## src/rtl/pump_soft_start.sv

```systemverilog
// Per-pump duty conditioner: soft-start ramp on increases, immediate decreases,
// and a latched dry-run interlock that forces the pump off until cleared.
module pump_soft_start #(
  parameter int TICK_CYCLES = 250_000,
  parameter int STEP_SIZE   = 4,
  parameter int DRY_TICKS   = 200
) (
  input  logic       clk,
  input  logic       reset,
  input  logic       enable,
  input  logic [7:0] duty_target,
  input  logic       dry_sense,
  input  logic       fault_clear,
  output logic [7:0] duty_out,
  output logic       ramping,
  output logic       fault
);

  localparam int PW = (TICK_CYCLES > 1) ? $clog2(TICK_CYCLES) : 1;
  localparam int DW = $clog2(DRY_TICKS + 1);

  localparam logic [PW-1:0] PRE_MAX = PW'(TICK_CYCLES - 1);
  localparam logic [DW-1:0] DRY_MAX = DW'(DRY_TICKS);
  localparam logic [8:0]    STEP9   = 9'(STEP_SIZE);

  localparam logic [1:0] IDLE  = 2'd0;
  localparam logic [1:0] RAMP  = 2'd1;
  localparam logic [1:0] HOLD  = 2'd2;
  localparam logic [1:0] FAULT = 2'd3;

  logic [1:0]    state;
  logic [1:0]    state_next;
  logic [7:0]    duty_next;
  logic [PW-1:0] pre_cnt;
  logic [DW-1:0] dry_cnt;
  logic [DW-1:0] dry_next;
  logic          tick;
  logic          dry_trip;
  logic [8:0]    ramp_sum;
  logic [7:0]    ramp_duty;

  assign tick     = (pre_cnt == PRE_MAX);
  assign dry_trip = (dry_cnt == DRY_MAX);

  // Nine-bit sum so a step near full scale clamps to the target instead of wrapping.
  assign ramp_sum  = {1'b0, duty_out} + STEP9;
  assign ramp_duty = (ramp_sum > {1'b0, duty_target}) ? duty_target : ramp_sum[7:0];

  always_comb begin
    state_next = state;
    duty_next  = duty_out;
    if (state == FAULT) begin
      duty_next = 8'd0;
      if (fault_clear && !dry_sense) begin
        state_next = IDLE;
      end
    end else if (dry_trip) begin
      state_next = FAULT;
      duty_next  = 8'd0;
    end else if (!enable) begin
      state_next = IDLE;
      duty_next  = 8'd0;
    end else begin
      case (state)
        IDLE: begin
          duty_next = 8'd0;
          if (duty_target != 8'd0) begin
            state_next = RAMP;
          end
        end
        RAMP: begin
          if (duty_target < duty_out) begin
            duty_next  = duty_target;
            state_next = (duty_target == 8'd0) ? IDLE : HOLD;
          end else if (tick) begin
            duty_next = ramp_duty;
            if (ramp_duty == duty_target) begin
              state_next = HOLD;
            end
          end
        end
        HOLD: begin
          if (duty_target > duty_out) begin
            state_next = RAMP;
          end else if (duty_target < duty_out) begin
            duty_next  = duty_target;
            state_next = (duty_target == 8'd0) ? IDLE : HOLD;
          end
        end
        default: begin
          state_next = IDLE;
          duty_next  = 8'd0;
        end
      endcase
    end
  end

  // Dry time only accumulates while actually driving into a dry sump.
  always_comb begin
    dry_next = dry_cnt;
    if (!dry_sense || duty_out == 8'd0) begin
      dry_next = '0;
    end else if (tick && !dry_trip) begin
      dry_next = dry_cnt + DW'(1);
    end
  end

  always_ff @(posedge clk or negedge reset) begin
    if (!reset) begin
      state    <= IDLE;
      duty_out <= 8'd0;
      ramping  <= 1'b0;
      fault    <= 1'b0;
      pre_cnt  <= '0;
      dry_cnt  <= '0;
    end else begin
      state    <= state_next;
      duty_out <= duty_next;
      ramping  <= (state_next == RAMP);
      fault    <= (state_next == FAULT);
      pre_cnt  <= tick ? '0 : pre_cnt + PW'(1);
      dry_cnt  <= dry_next;
    end
  end

endmodule

```

## config.mk

```make
export PLATFORM = ihp-sg13g2
export DESIGN_NAME = pump_soft_start
export DESIGN_NICKNAME = d
export VERILOG_FILES = /design/src/rtl/pump_soft_start.sv
export SDC_FILE = /design/constraint.sdc
export NUM_CORES = 1
export LEC_CHECK = 0
export BUFFER_PORTS_ARGS = -buffer_cell sg13g2_buf_2
export CORE_MARGIN = 22
export CORE_UTILIZATION = 30
export CTS_BUF_LIST = sg13g2_buf_8
export CTS_CLUSTER_SIZE = 4
export DETAILED_ROUTE_END_ITERATION = 8
export HOLD_SLACK_MARGIN = 0.03
export SKIP_LAST_GASP = 1
export SYNTH_ARGS = -nofsm -noshare
export SYNTH_HDL_FRONTEND = slang
export SYNTH_SLANG_ARGS = --single-unit
```

## constraint.sdc

```tcl
create_clock -name clk -period 3.92 [get_ports clk]
set_input_delay 0.392 -clock clk [delete_from_list [all_inputs] [get_ports clk]]
set_output_delay 0.392 -clock clk [all_outputs]
set_load 0.005 [all_outputs]
```

==> out/results.txt, run 1 <==
Overflow after GRT: 0
Total CTS buffers: 9
Peak VDD IR: 0.00257 V
Clock Sinks: 38
Total number of vias: 1973
CTS max path bufs: 2
Die extent in x: 162 um
Final Cell Area: 4630 um2
Max-Cap Viols: 0
WHS: 281 ps
1st-iter DRT viols: 76
Min cycle time layout: 1840 ps
Final setup fails: 0
CTS tree: done
Flops & latches, synth: 38
Max-fanout violation count: 0
Final period utilization: 0.470
Synthesized Nets: 286
Seq/Total Area, Yosys: 0.443
Crit path buf inv count: 1
Flop-to-flop setup slack: 2080 ps
Relative slew slack: 0.817
Req. time, crit path: 3960 ps
Min-delay src: pre_cnt[3]
Worst Setup SP: duty_out[2]
Die area: 26400 um2
RSZ-0062 raised after global routing: false
Initial antenna violation count: 0
Max-slew violations: 0
Number of I/O port buffers: 22
Worst skew pair latency: 170 ps
Pwr dens: 200 nW/um2
Final Skew: 2.60 ps
Post-CTS Setup Inserts: 0
Number of cells produced by synthesis: 273
Worst min-delay path category: reg -> reg
WL/cell: 23.3 um
Ratio of cells with drive above 1 in the final layout: 0.126
Antenna-violating nets left: 0
Fmax: 543 MHz
Overall Global Routing Usage: 0.0391
Number of distinct library cells after synthesis: 30
N_taps: 0
Die height: 162 um
Detailed-route DRC error count: 0
Boundary Pins: 23
Slowest CP cell: a221oi_1
WS Path Type: reg -> reg
Placed Area: 4410 um2
Slew @ Worst Pin: 460 ps
Hold Violations, Final: 0
Vias in the first global route: 2023
First-pass GRT wire length: 11800 um
Initial Util: 0.304
Num rows: 31
Router iterations before antenna repair: 4
Worst setup SP type: flip-flop
Routed WL: 7200 um
Hold_buf cts: 0
Arrival @ worst endpoint: 1880 ps
Leak: 0.593 uW
Core footprint: 13800 um2
Clock transition at path regs: 30 ps
Largest net degree at the start of global routing: 9
# diodes: 0
# resized after CTS: 0
Routability cong.: 0.514
Status: completed
Post-Syn Area: 4210 um2
Fin nets: 322
Crit end category: flip-flop
Setup tns final: 0 ps
Critical path cell sequence: buf_1, nand2b_1, a221oi_1, nand3b_1, a221oi_1, o21ai_1, a21oi_2, a22oi_1, o21ai_1
Worst r2r src: duty_out[2]
Vias per inst: 6.39
Critical path's top delay family: compound AO/OA/AOI/OAI gates
Dpl hpwl: 5720 um
Avg Inst Size Synth: 15.4 um2
Root Driver: buf_8
H-tree Lvls: 3
Yosys warns: 1
Slowest stage delay, CP: 420 ps
Layout area overhead: 10.2%
Final Util: 0.335
CP Max Fanout: 8
==> placed cells by master (no fill, tap or decap) <==
master    count
a21oi_1       8
a21oi_2       2
a221oi_1      5
a22oi_1      10
and2_1        5
and3_1        3
and3_2        1
and4_1        4
buf_1         9
buf_2        22
buf_8         9
dfrbpq_1     38
inv_1        24
mux2_1        1
nand2_1      22
nand2b_1      8
nand3_1       7
nand3b_1      4
nand4_1       8
nor2_1       25
nor2_2        1
nor2b_1      14
nor3_1        8
nor3_2        4
nor4_1        6
o21ai_1      20
or2_1         4
or3_1         1
or4_1         4
xnor2_1      19
xor2_1       13
==> metrics by stage <==
stage	worst slack [ps]	total power, uW	cells
after CTS	2090	932	309
final	2080	929	309
after floorplan	2350	626	273
after global routing	1850	964	309
after detailed placement	2020	664	298
after global placement	2050	663	298
==> where the power goes <==
group | switching (uW) | internal, uW | total [uW]
sequential | 11.9 | 543 | 555
clock | 97.7 | 170 | 268
combinational | 63.0 | 42.7 | 106
total | 173 | 755 | 929
==> state kept, by name, summed over array words and instances, names as in the netlist <==
register	flops
state	2
pre_cnt	18
fault	1
ramping	1
duty_out	8
dry_cnt	8
==> cell families after synthesis <==
kind of cell              count (synthesis)  synth area share
DFF                                      38             0.443
AOI/OAI and AO/OA                        45             0.110
and+or+nand+nor                         129             0.289
muxes                                     1           0.00431
xor gates and xnor gates                 32             0.110
buffers and inverters                    28            0.0427
==> Yosys cell counts, drive strengths merged <==
cell type	count	share of area
a21oi	10	0.024
a221oi	5	0.017
a22oi	10	0.026
and2	5	0.011
and3	4	0.012
and4	4	0.014
buf	6	0.014
dfrbpq	38	0.44
inv	22	0.028
mux2	1	0.0043
nand2	22	0.038
nand2b	8	0.017
nand3	7	0.015
nand3b	4	0.012
nand4	8	0.021
nor2	26	0.046
nor2b	14	0.030
nor3	12	0.033
nor4	6	0.016
o21ai	20	0.043
or2	4	0.0086
or3	1	0.0030
or4	4	0.014
xnor2	19	0.066
xor2	13	0.045
==> worst register-to-register path: cells and delay by family, from the launching register on <==
kind                   cells  stage delay [ps]
AOI/OAI and AO/OA          6             1040
DFF                        1              240
and+or+nand+nor            2              240
buffers and inverters      1              180
==> path summary, 6_finish.rpt <==
path                                    end  cells after the start
max in group asynchronous       duty_out[1]                      3
worst min-delay path             pre_cnt[3]                      1
min in group asynchronous       pre_cnt[10]                      1
worst max-delay path            duty_out[3]                      9
worst max register to register  duty_out[3]                      9
worst min register to register   pre_cnt[3]                      1
==> final cells by class <==
type | count | area, um2
fillers | 906 | 9200
multi-input cells | 207 | 2160
flip-flops and latches | 38 | 1860
repair buffers | 31 | 265
clock buffers | 9 | 212
inverters | 22 | 120
clock inverters | 2 | 10.9
==> metal layers <==
metal | GRT usage | wire [um]
Metal2 | 0.0984 | 3840
Metal4 | 0 | 106
Metal5 | 0 | 6
Metal3 | 0.0622 | 3250
Power figures use the tool's default switching activity.
==> run 2: changes to the inputs <==
--- a/config.mk
+++ b/config.mk
@@ -5,6 +5,7 @@
 export SDC_FILE = /design/constraint.sdc
 export NUM_CORES = 1
 export LEC_CHECK = 0
+export ABC_AREA = 1
 export BUFFER_PORTS_ARGS = -buffer_cell sg13g2_buf_2
 export CORE_MARGIN = 22
 export CORE_UTILIZATION = 30
==> constraint.sdc (replaced) <==
create_clock -name clk -period 1.8 [get_ports clk]
set_input_delay 0.18 -clock clk [delete_from_list [all_inputs] [get_ports clk]]
set_output_delay 0.18 -clock clk [all_outputs]
set_load 0.005 [all_outputs]
==> out/results.txt, run 2 <==
Clock Sinks: 38 (unchanged)
Avg Inst Size Synth: 12.7 um2 (was 15.4 um2)
Req. time, crit path: 1850 ps (was 3960 ps)
Arrival @ worst endpoint: 1710 ps (was 1880 ps)
Initial antenna violation count: 0 (unchanged)
Slowest stage delay, CP: 200 ps (was 420 ps)
WL/cell: 20.7 um (was 23.3 um)
Max-slew violations: 0 (unchanged)
Largest net degree at the start of global routing: 9 (unchanged)
Number of distinct library cells after synthesis: 24 (was 30)
Initial Util: 0.310 (was 0.304)
First-pass GRT wire length: 13000 um (was 11800 um)
Peak VDD IR: 0.00927 V (was 0.00257 V)
Vias in the first global route: 2261 (was 2023)
Reg with most FFs: pre_cnt (unchanged)
Detailed-route DRC error count: 0 (unchanged)
Overall Global Routing Usage: 0.0421 (was 0.0391)
Post-place setup slack: 76.0 ps (was 2020 ps)
Seq/Total Area, Yosys: 0.423 (was 0.443)
Yosys top cell area share: 0.423 (was 0.443)
Final std cells w/o fill: 398 (was 309)
Post-Syn Area: 4400 um2 (was 4210 um2)
Final period utilization: 0.923 (was 0.470)
Primary FF master, synth: dfrbpq_1 (unchanged)
Clock transition at path regs: 30 ps (about the same)
Overflow after GRT: 0 (unchanged)
Yosys top cell by area: dfrbpq_1 (unchanged)
Flop-to-flop setup slack: 140 ps (was 2080 ps)
Biggest regs: pre_cnt (18), dry_cnt (8), duty_out (8) (unchanged)
Hold_buf cts: 0 (unchanged)
Slew @ Worst Pin: 256 ps (was 460 ps)
N_taps: 0 (unchanged)
Number of fill cells: 979 (was 906)
Die height: 165 um (was 162 um)
Max-Cap Viols: 0 (unchanged)
Total number of vias: 2295 (was 1973)
# diodes: 0 (unchanged)
Routed WL: 8240 um (was 7200 um)
Relative slew slack: 0.898 (was 0.817)
Total CTS buffers: 9 (unchanged)
Status: completed (unchanged)
Final setup fails: 0 (unchanged)
Most common cell after layout, fill and taps aside: nand2_1 (was dfrbpq_1)
Flops & latches, synth: 38 (unchanged)
Reg2reg path depth: 16 (was 9)
H-tree Lvls: 3 (unchanged)
Die extent in x: 165 um (was 162 um)
RSZ-0062 raised after global routing: false (unchanged)
Max-fanout violation count: 0 (unchanged)
CP Max Fanout: 5 (was 8)
Top-count cell post-synth: nand2_1 (was dfrbpq_1)
RR Endpoint: pre_cnt[17] (was duty_out[3])
Area contributors post-synth: dfrbpq_1, nand2_1, inv_1, nor2_1, o21ai_1 (was dfrbpq_1, xnor2_1, xor2_1, nor2_1, o21ai_1)
Fin nets: 411 (was 322)
Routability cong.: 0.479 (was 0.514)
Worst r2r src: pre_cnt[1] (was duty_out[2])
Number of I/O port buffers: 22 (unchanged)
Crit path buf inv count: 0 (was 1)
Most used cell, CP: nand2_2
CP Depth: 16 (was 9)
Router iterations before antenna repair: 4 (unchanged)
Fmax: 602 MHz (was 543 MHz)
Root Driver: buf_8 (unchanged)
Pwr dens: 414 nW/um2 (was 200 nW/um2)
Worst setup SP type: flip-flop (unchanged)
Overall Power: 2060 uW (was 929 uW)
Critical path cell sequence: nand2_2, nor2b_2, nand2_2, nor2_2, nand2_2, nor2_2, nand2_2, nor2_2, nand2_2, nor2_2, nand2_2, nor3_2, nand3_1, nand2b_2, nand2_2, nor2_1 (was buf_1, nand2b_1, a221oi_1, nand3b_1, a221oi_1, o21ai_1, a21oi_2, a22oi_1, o21ai_1)
Worst min-delay path category: in -> async (was reg -> reg)
Hold Violations, Final: 0 (unchanged)
Dpl cells: 378 (was 298)
CTS tree: done (unchanged)
Most frequent cells in the layout: nand2_1, inv_1, dfrbpq_1 (was dfrbpq_1, nor2_1, inv_1)
Worst setup margin: 139 ps (was 2080 ps)
Dpl hpwl: 6560 um (was 5720 um)
Slowest CP cell: dfrbpq_1 (was a221oi_1)
Core footprint: 14200 um2 (was 13800 um2)
Worst skew pair latency: 170 ps (about the same)
Critical path's top delay family: simple AND/OR/NAND/NOR gates (was compound AO/OA/AOI/OAI gates)
Max reg flops: 18 (unchanged)
Number of cells produced by synthesis: 347 (was 273)
WS Path Type: reg -> reg (unchanged)
Boundary Pins: 23 (unchanged)
1st-iter DRT viols: 96 (was 76)
Num rows: 31 (unchanged)
Die area: 27300 um2 (was 26400 um2)
Final Skew: 5.52 ps (was 2.60 ps)
Yosys warns: 1 (unchanged)
Antenna-violating nets left: 0 (unchanged)
Setup tns final: 0 ps (unchanged)
Vias per inst: 5.77 (was 6.39)
CTS max path bufs: 2 (unchanged)
Crit end category: flip-flop (unchanged)
Commonest cells in the netlist: nand2_1, inv_1, dfrbpq_1 (was dfrbpq_1, nor2_1, inv_1, nand2_1, o21ai_1)
Ratio of cells with drive above 1 in the final layout: 0.143 (was 0.126)
Min cycle time layout: 1660 ps (was 1840 ps)
Leak: 0.584 uW (was 0.593 uW)
Synthesized Nets: 360 (was 286)
Layout area overhead: 12.9% (was 10.2%)
## run 2: cell types whose count changed in the layout (fill, tap and decap cells not counted), moves of 5 or more
| cell | previous run | this run |
|---|---|---|
| nor2_2 | 1 | 6 |
| a22oi_1 | 10 | 3 |
| a21oi_1 | 8 | 18 |
| inv_1 | 24 | 56 |
| a221oi_1 | 5 | 0 |
| nand2b_1 | 8 | 3 |
| nor2b_1 | 14 | 5 |
| xnor2_1 | 19 | 11 |
| nand2_1 | 22 | 89 |
| nand4_1 | 8 | 13 |
| nand2_2 | 0 | 12 |
| xor2_1 | 13 | 2 |
| buf_1 | 9 | 20 |
| nor2_1 | 25 | 33 |
## run 2: cell type report
class	count	area, um2	area share
repair buffers	43	354	0.0712
clock buffers	9	212	0.0427
multi-input cells	251	2220	0.448
flip-flops and latches	38	1870	0.375
inverters	55	301	0.0606
clock inverters	2	10.9	0.00219
## run 2: routing by layer
metal | vias up | GRT usage | wire length [um]
Metal2 | 1014 | 0.105 | 4360
Metal5 | - | 0 | 0
Metal3 | 39 | 0.0676 | 3650
Metal4 | 0 | 0 | 219
Metal1 | 1242 | - | -
## run 2: cell families after synthesis
group                  Yosys count  share of synthesized area
AND/OR/NAND/NOR                195                      0.370
buffers and inverters           58                     0.0738
AO/OA/AOI/OAI                   43                     0.0899
flip-flops                      38                      0.423
XOR/XNOR                        13                     0.0429
## run 2: how the worst max path moves through the flow
stage	start	to	slack, ps
6_report	pre_cnt[1]	pre_cnt[17]	140
2_1_floorplan	pre_cnt[0]	pre_cnt[17]	330
4_1_cts	duty_out[2]	duty_out[0]	70
5_1_grt	pre_cnt[1]	pre_cnt[17]	0.9
3_5_place_dp	duty_out[2]	duty_out[3]	80
3_3_place_gp	pre_cnt[0]	pre_cnt[16]	150
## run 2: per-stage QoR
stage,instance area (um2),hold WS [ps],utilization
CTS,4880,241,0.345
global route,4970,242,0.350
detailed placement,4660,273,0.329
global placement,4660,270,0.329
finish,4970,247,0.350
floorplan,4400,258,-
## run 2: where the power goes
| part | switching, uW | internal, uW |
|---|---|---|
| registers | 21.4 | 1180 |
| logic | 163 | 85.8 |
| clock network | 232 | 370 |
| total | 417 | 1640 |
## run 2: timing repair
action / 4_1_cts / 5_1_grt
gates resized for setup: 0 / 7
setup buffers: 0 / 9
setup endpoints to repair: 0 / 12
==> run 3: changes to the inputs <==
==> constraint.sdc (replaced) <==
create_clock -name clk -period 1.35 [get_ports clk]
set_input_delay 0.135 -clock clk [delete_from_list [all_inputs] [get_ports clk]]
set_output_delay 0.135 -clock clk [all_outputs]
set_load 0.005 [all_outputs]
==> out/results.txt, run 3 (synthesis results as in run 2) <==
Worst skew pair latency: 170 ps (about the same)
Worst r2r src: pre_cnt[1] (unchanged)
Dpl hpwl: 7220 um (was 6560 um)
Final setup fails: 19 (was 0)
Routed WL: 10200 um (was 8240 um)
Clock Sinks: 38 (unchanged)
Peak VDD IR: 0.00762 V (was 0.00927 V)
Crit end category: flip-flop (unchanged)
Router iterations before antenna repair: 4 (unchanged)
Initial Util: 0.310 (unchanged)
Most used cell, CP: nand2_2 (unchanged)
Slowest stage delay, CP: 190 ps (was 200 ps)
Relative slew slack: 0.900 (was 0.898)
RSZ-0062 raised after global routing: true (was false)
Num rows: 31 (unchanged)
Arrival @ worst endpoint: 1570 ps (was 1710 ps)
Die area: 27300 um2 (unchanged)
Flop-to-flop setup slack: -160 ps (was 140 ps)
Leak: 0.515 uW (was 0.584 uW)
Comb pwr share: 0.173 (was 0.121)
Slowest CP cell: dfrbpq_2 (was dfrbpq_1)
Worst Setup SP: pre_cnt[1] (unchanged)
Biggest regs: pre_cnt (18), dry_cnt (8), duty_out (8) (unchanged)
Clock transition at path regs: 30 ps (about the same)
Hold Violations, Final: 0 (unchanged)
Layout area overhead: 42.1% (was 12.9%)
Overflow after GRT: 0 (unchanged)
RR Endpoint: pre_cnt[16] (was pre_cnt[17])
Total CTS buffers: 9 (unchanged)
Overall Global Routing Usage: 0.0508 (was 0.0421)
Detailed-route DRC error count: 0 (unchanged)
Reg with most FFs: pre_cnt (unchanged)
Pwr dens: 473 nW/um2 (was 414 nW/um2)
Max-fanout violation count: 0 (unchanged)
H-tree Lvls: 3 (unchanged)
Fmax: 662 MHz (was 602 MHz)
Initial antenna violation count: 0 (unchanged)
WL/cell: 19.8 um (was 20.7 um)
Status: finished with violations (was completed)
Final Util: 0.441 (was 0.350)
First-pass GRT wire length: 15500 um (was 13000 um)
Worst setup margin: -160 ps (was 139 ps)
Dpl cells: 466 (was 378)
Overall Power: 2960 uW (was 2060 uW)
Most common cell after layout, fill and taps aside: buf_1 (was nand2_1)
Final std cells w/o fill: 515 (was 398)
Max-slew violations: 0 (unchanged)
Root Driver: buf_8 (unchanged)
Worst min-delay path category: in -> async (unchanged)
Worst setup path end: pre_cnt[16] (was pre_cnt[17])
WHS: 187 ps (was 247 ps)
Sequential Area: 1880 um2 (was 1870 um2)
WS Path Type: reg -> reg (unchanged)
Reg2reg path depth: 15 (was 16)
Final Skew: 2.96 ps (was 5.52 ps)
Critical path cell sequence: nand2_2, nor2b_2, nand2_2, nor2_2, nand2_2, nor2_2, nand2_2, nor2_2, nand2_2, nor2_2, nand2_2, nor3_2, nand3_1, buf_1, and3_1 (was nand2_2, nor2b_2, nand2_2, nor2_2, nand2_2, nor2_2, nand2_2, nor2_2, nand2_2, nor2_2, nand2_2, nor3_2, nand3_1, nand2b_2, nand2_2, nor2_1)
Hold_buf cts: 0 (unchanged)
Register share of total power: 0.542 (was 0.586)
Max reg flops: 18 (unchanged)
1st-iter DRT viols: 124 (was 96)
Routability cong.: 0.488 (was 0.479)
Ratio of cells with drive above 1 in the final layout: 0.311 (was 0.143)
CP Max Fanout: 4 (was 5)
Net Switching: 660 uW (was 417 uW)
Die height: 165 um (unchanged)
N_taps: 0 (unchanged)
Min cycle time layout: 1510 ps (was 1660 ps)
Worst setup SP type: flip-flop (unchanged)
Fin nets: 523 (was 411)
Max-Cap Viols: 0 (unchanged)
Vias per inst: 5.31 (was 5.77)
CTS max path bufs: 2 (unchanged)
Vias in the first global route: 2708 (was 2261)
# diodes: 0 (unchanged)
Die extent in x: 165 um (unchanged)
Largest net degree at the start of global routing: 9 (unchanged)
Internal cell power: 2300 uW (was 1640 uW)
Number of I/O port buffers: 22 (unchanged)
Setup tns final: -1670 ps (was 0 ps)
Antenna-violating nets left: 0 (unchanged)
Req. time, crit path: 1410 ps (was 1850 ps)
Failing checks: negative setup slack
Multi-input gate area: 2550 um2 (was 2220 um2)
Boundary Pins: 23 (unchanged)
Total number of vias: 2737 (was 2295)
Core footprint: 14200 um2 (unchanged)
Sw frac: 0.223 (was 0.203)
Clock power share: 0.285 (was 0.293)
Final period utilization: 1.12 (was 0.923)
Most frequent cells in the layout: buf_1, nand2_1, inv_1 (was nand2_1, inv_1, dfrbpq_1)
Slew @ Worst Pin: 251 ps (was 256 ps)
Number of fill cells: 948 (was 979)
CTS tree: done (unchanged)
==> run 3: cell count changes in the layout (fill, tap and decap cells not counted), sizes merged <==
cell  before  now
inv       57   62
buf       52  164
==> run 3: critical path, delay by kind of cell (launching register included) <==
family	cells	cell delay (ps)
AND/OR/NAND/NOR	14	1110
buffers and inverters	1	100
flip-flops	1	190
==> run 3: power groups by stage <==
stage / logic, uW / registers [uW] / clock network, uW
2_1_floorplan: 216 / 1620 / 0
3_3_place_gp: 392 / 1610 / 0
3_5_place_dp: 399 / 1610 / 0
4_1_cts: 443 / 1600 / 862
5_1_grt: 563 / 1610 / 909
6_report: 511 / 1600 / 841
==> run 3: routing by layer <==
metal / vias to the layer above / wire length, um / global-route usage
Metal5: - / 0 / 0
Metal4: 0 / 401 / 0
Metal3: 72 / 4110 / 0.0805
Metal2: 1194 / 5670 / 0.128
Metal1: 1471 / - / -
==> run 3: stage by stage <==
| step | area (um2) | setup slack [ps] |
|---|---|---|
| floorplan | 4460 | -108 |
| global placement | 5360 | -47.5 |
| detailed placement | 5360 | -105 |
| CTS | 5950 | -75.7 |
| global route | 6250 | -284 |
| finish | 6250 | -160 |
==> run 3: final cells by class <==
| type | instances | area share |
|---|---|---|
| Clock inverter | 7 | 0.00610 |
| Multi-Input combinational cell | 251 | 0.408 |
| Sequential cell | 38 | 0.300 |
| Clock buffer | 9 | 0.0340 |
| Inverter | 55 | 0.0534 |
| Timing Repair Buffer | 155 | 0.199 |
==> run 3: worst min-delay path by stage <==
stage,startpoint,endpoint,slack (ps),cells past startpoint
floorplan,reset,dry_cnt[0],230,0
global placement,pre_cnt[2],pre_cnt[2],270,1
detailed placement,pre_cnt[2],pre_cnt[2],270,1
CTS,reset,pre_cnt[10],180,1
global route,reset,pre_cnt[10],180,1
finish,reset,pre_cnt[10],190,1
==> run 3: what timing repair did <==
action / CTS / global route
gates resized for setup: 46 / 47
setup buffers: 23 / 15
endpoints found under the setup margin: 19 / 26
pin swaps: 25 / 29
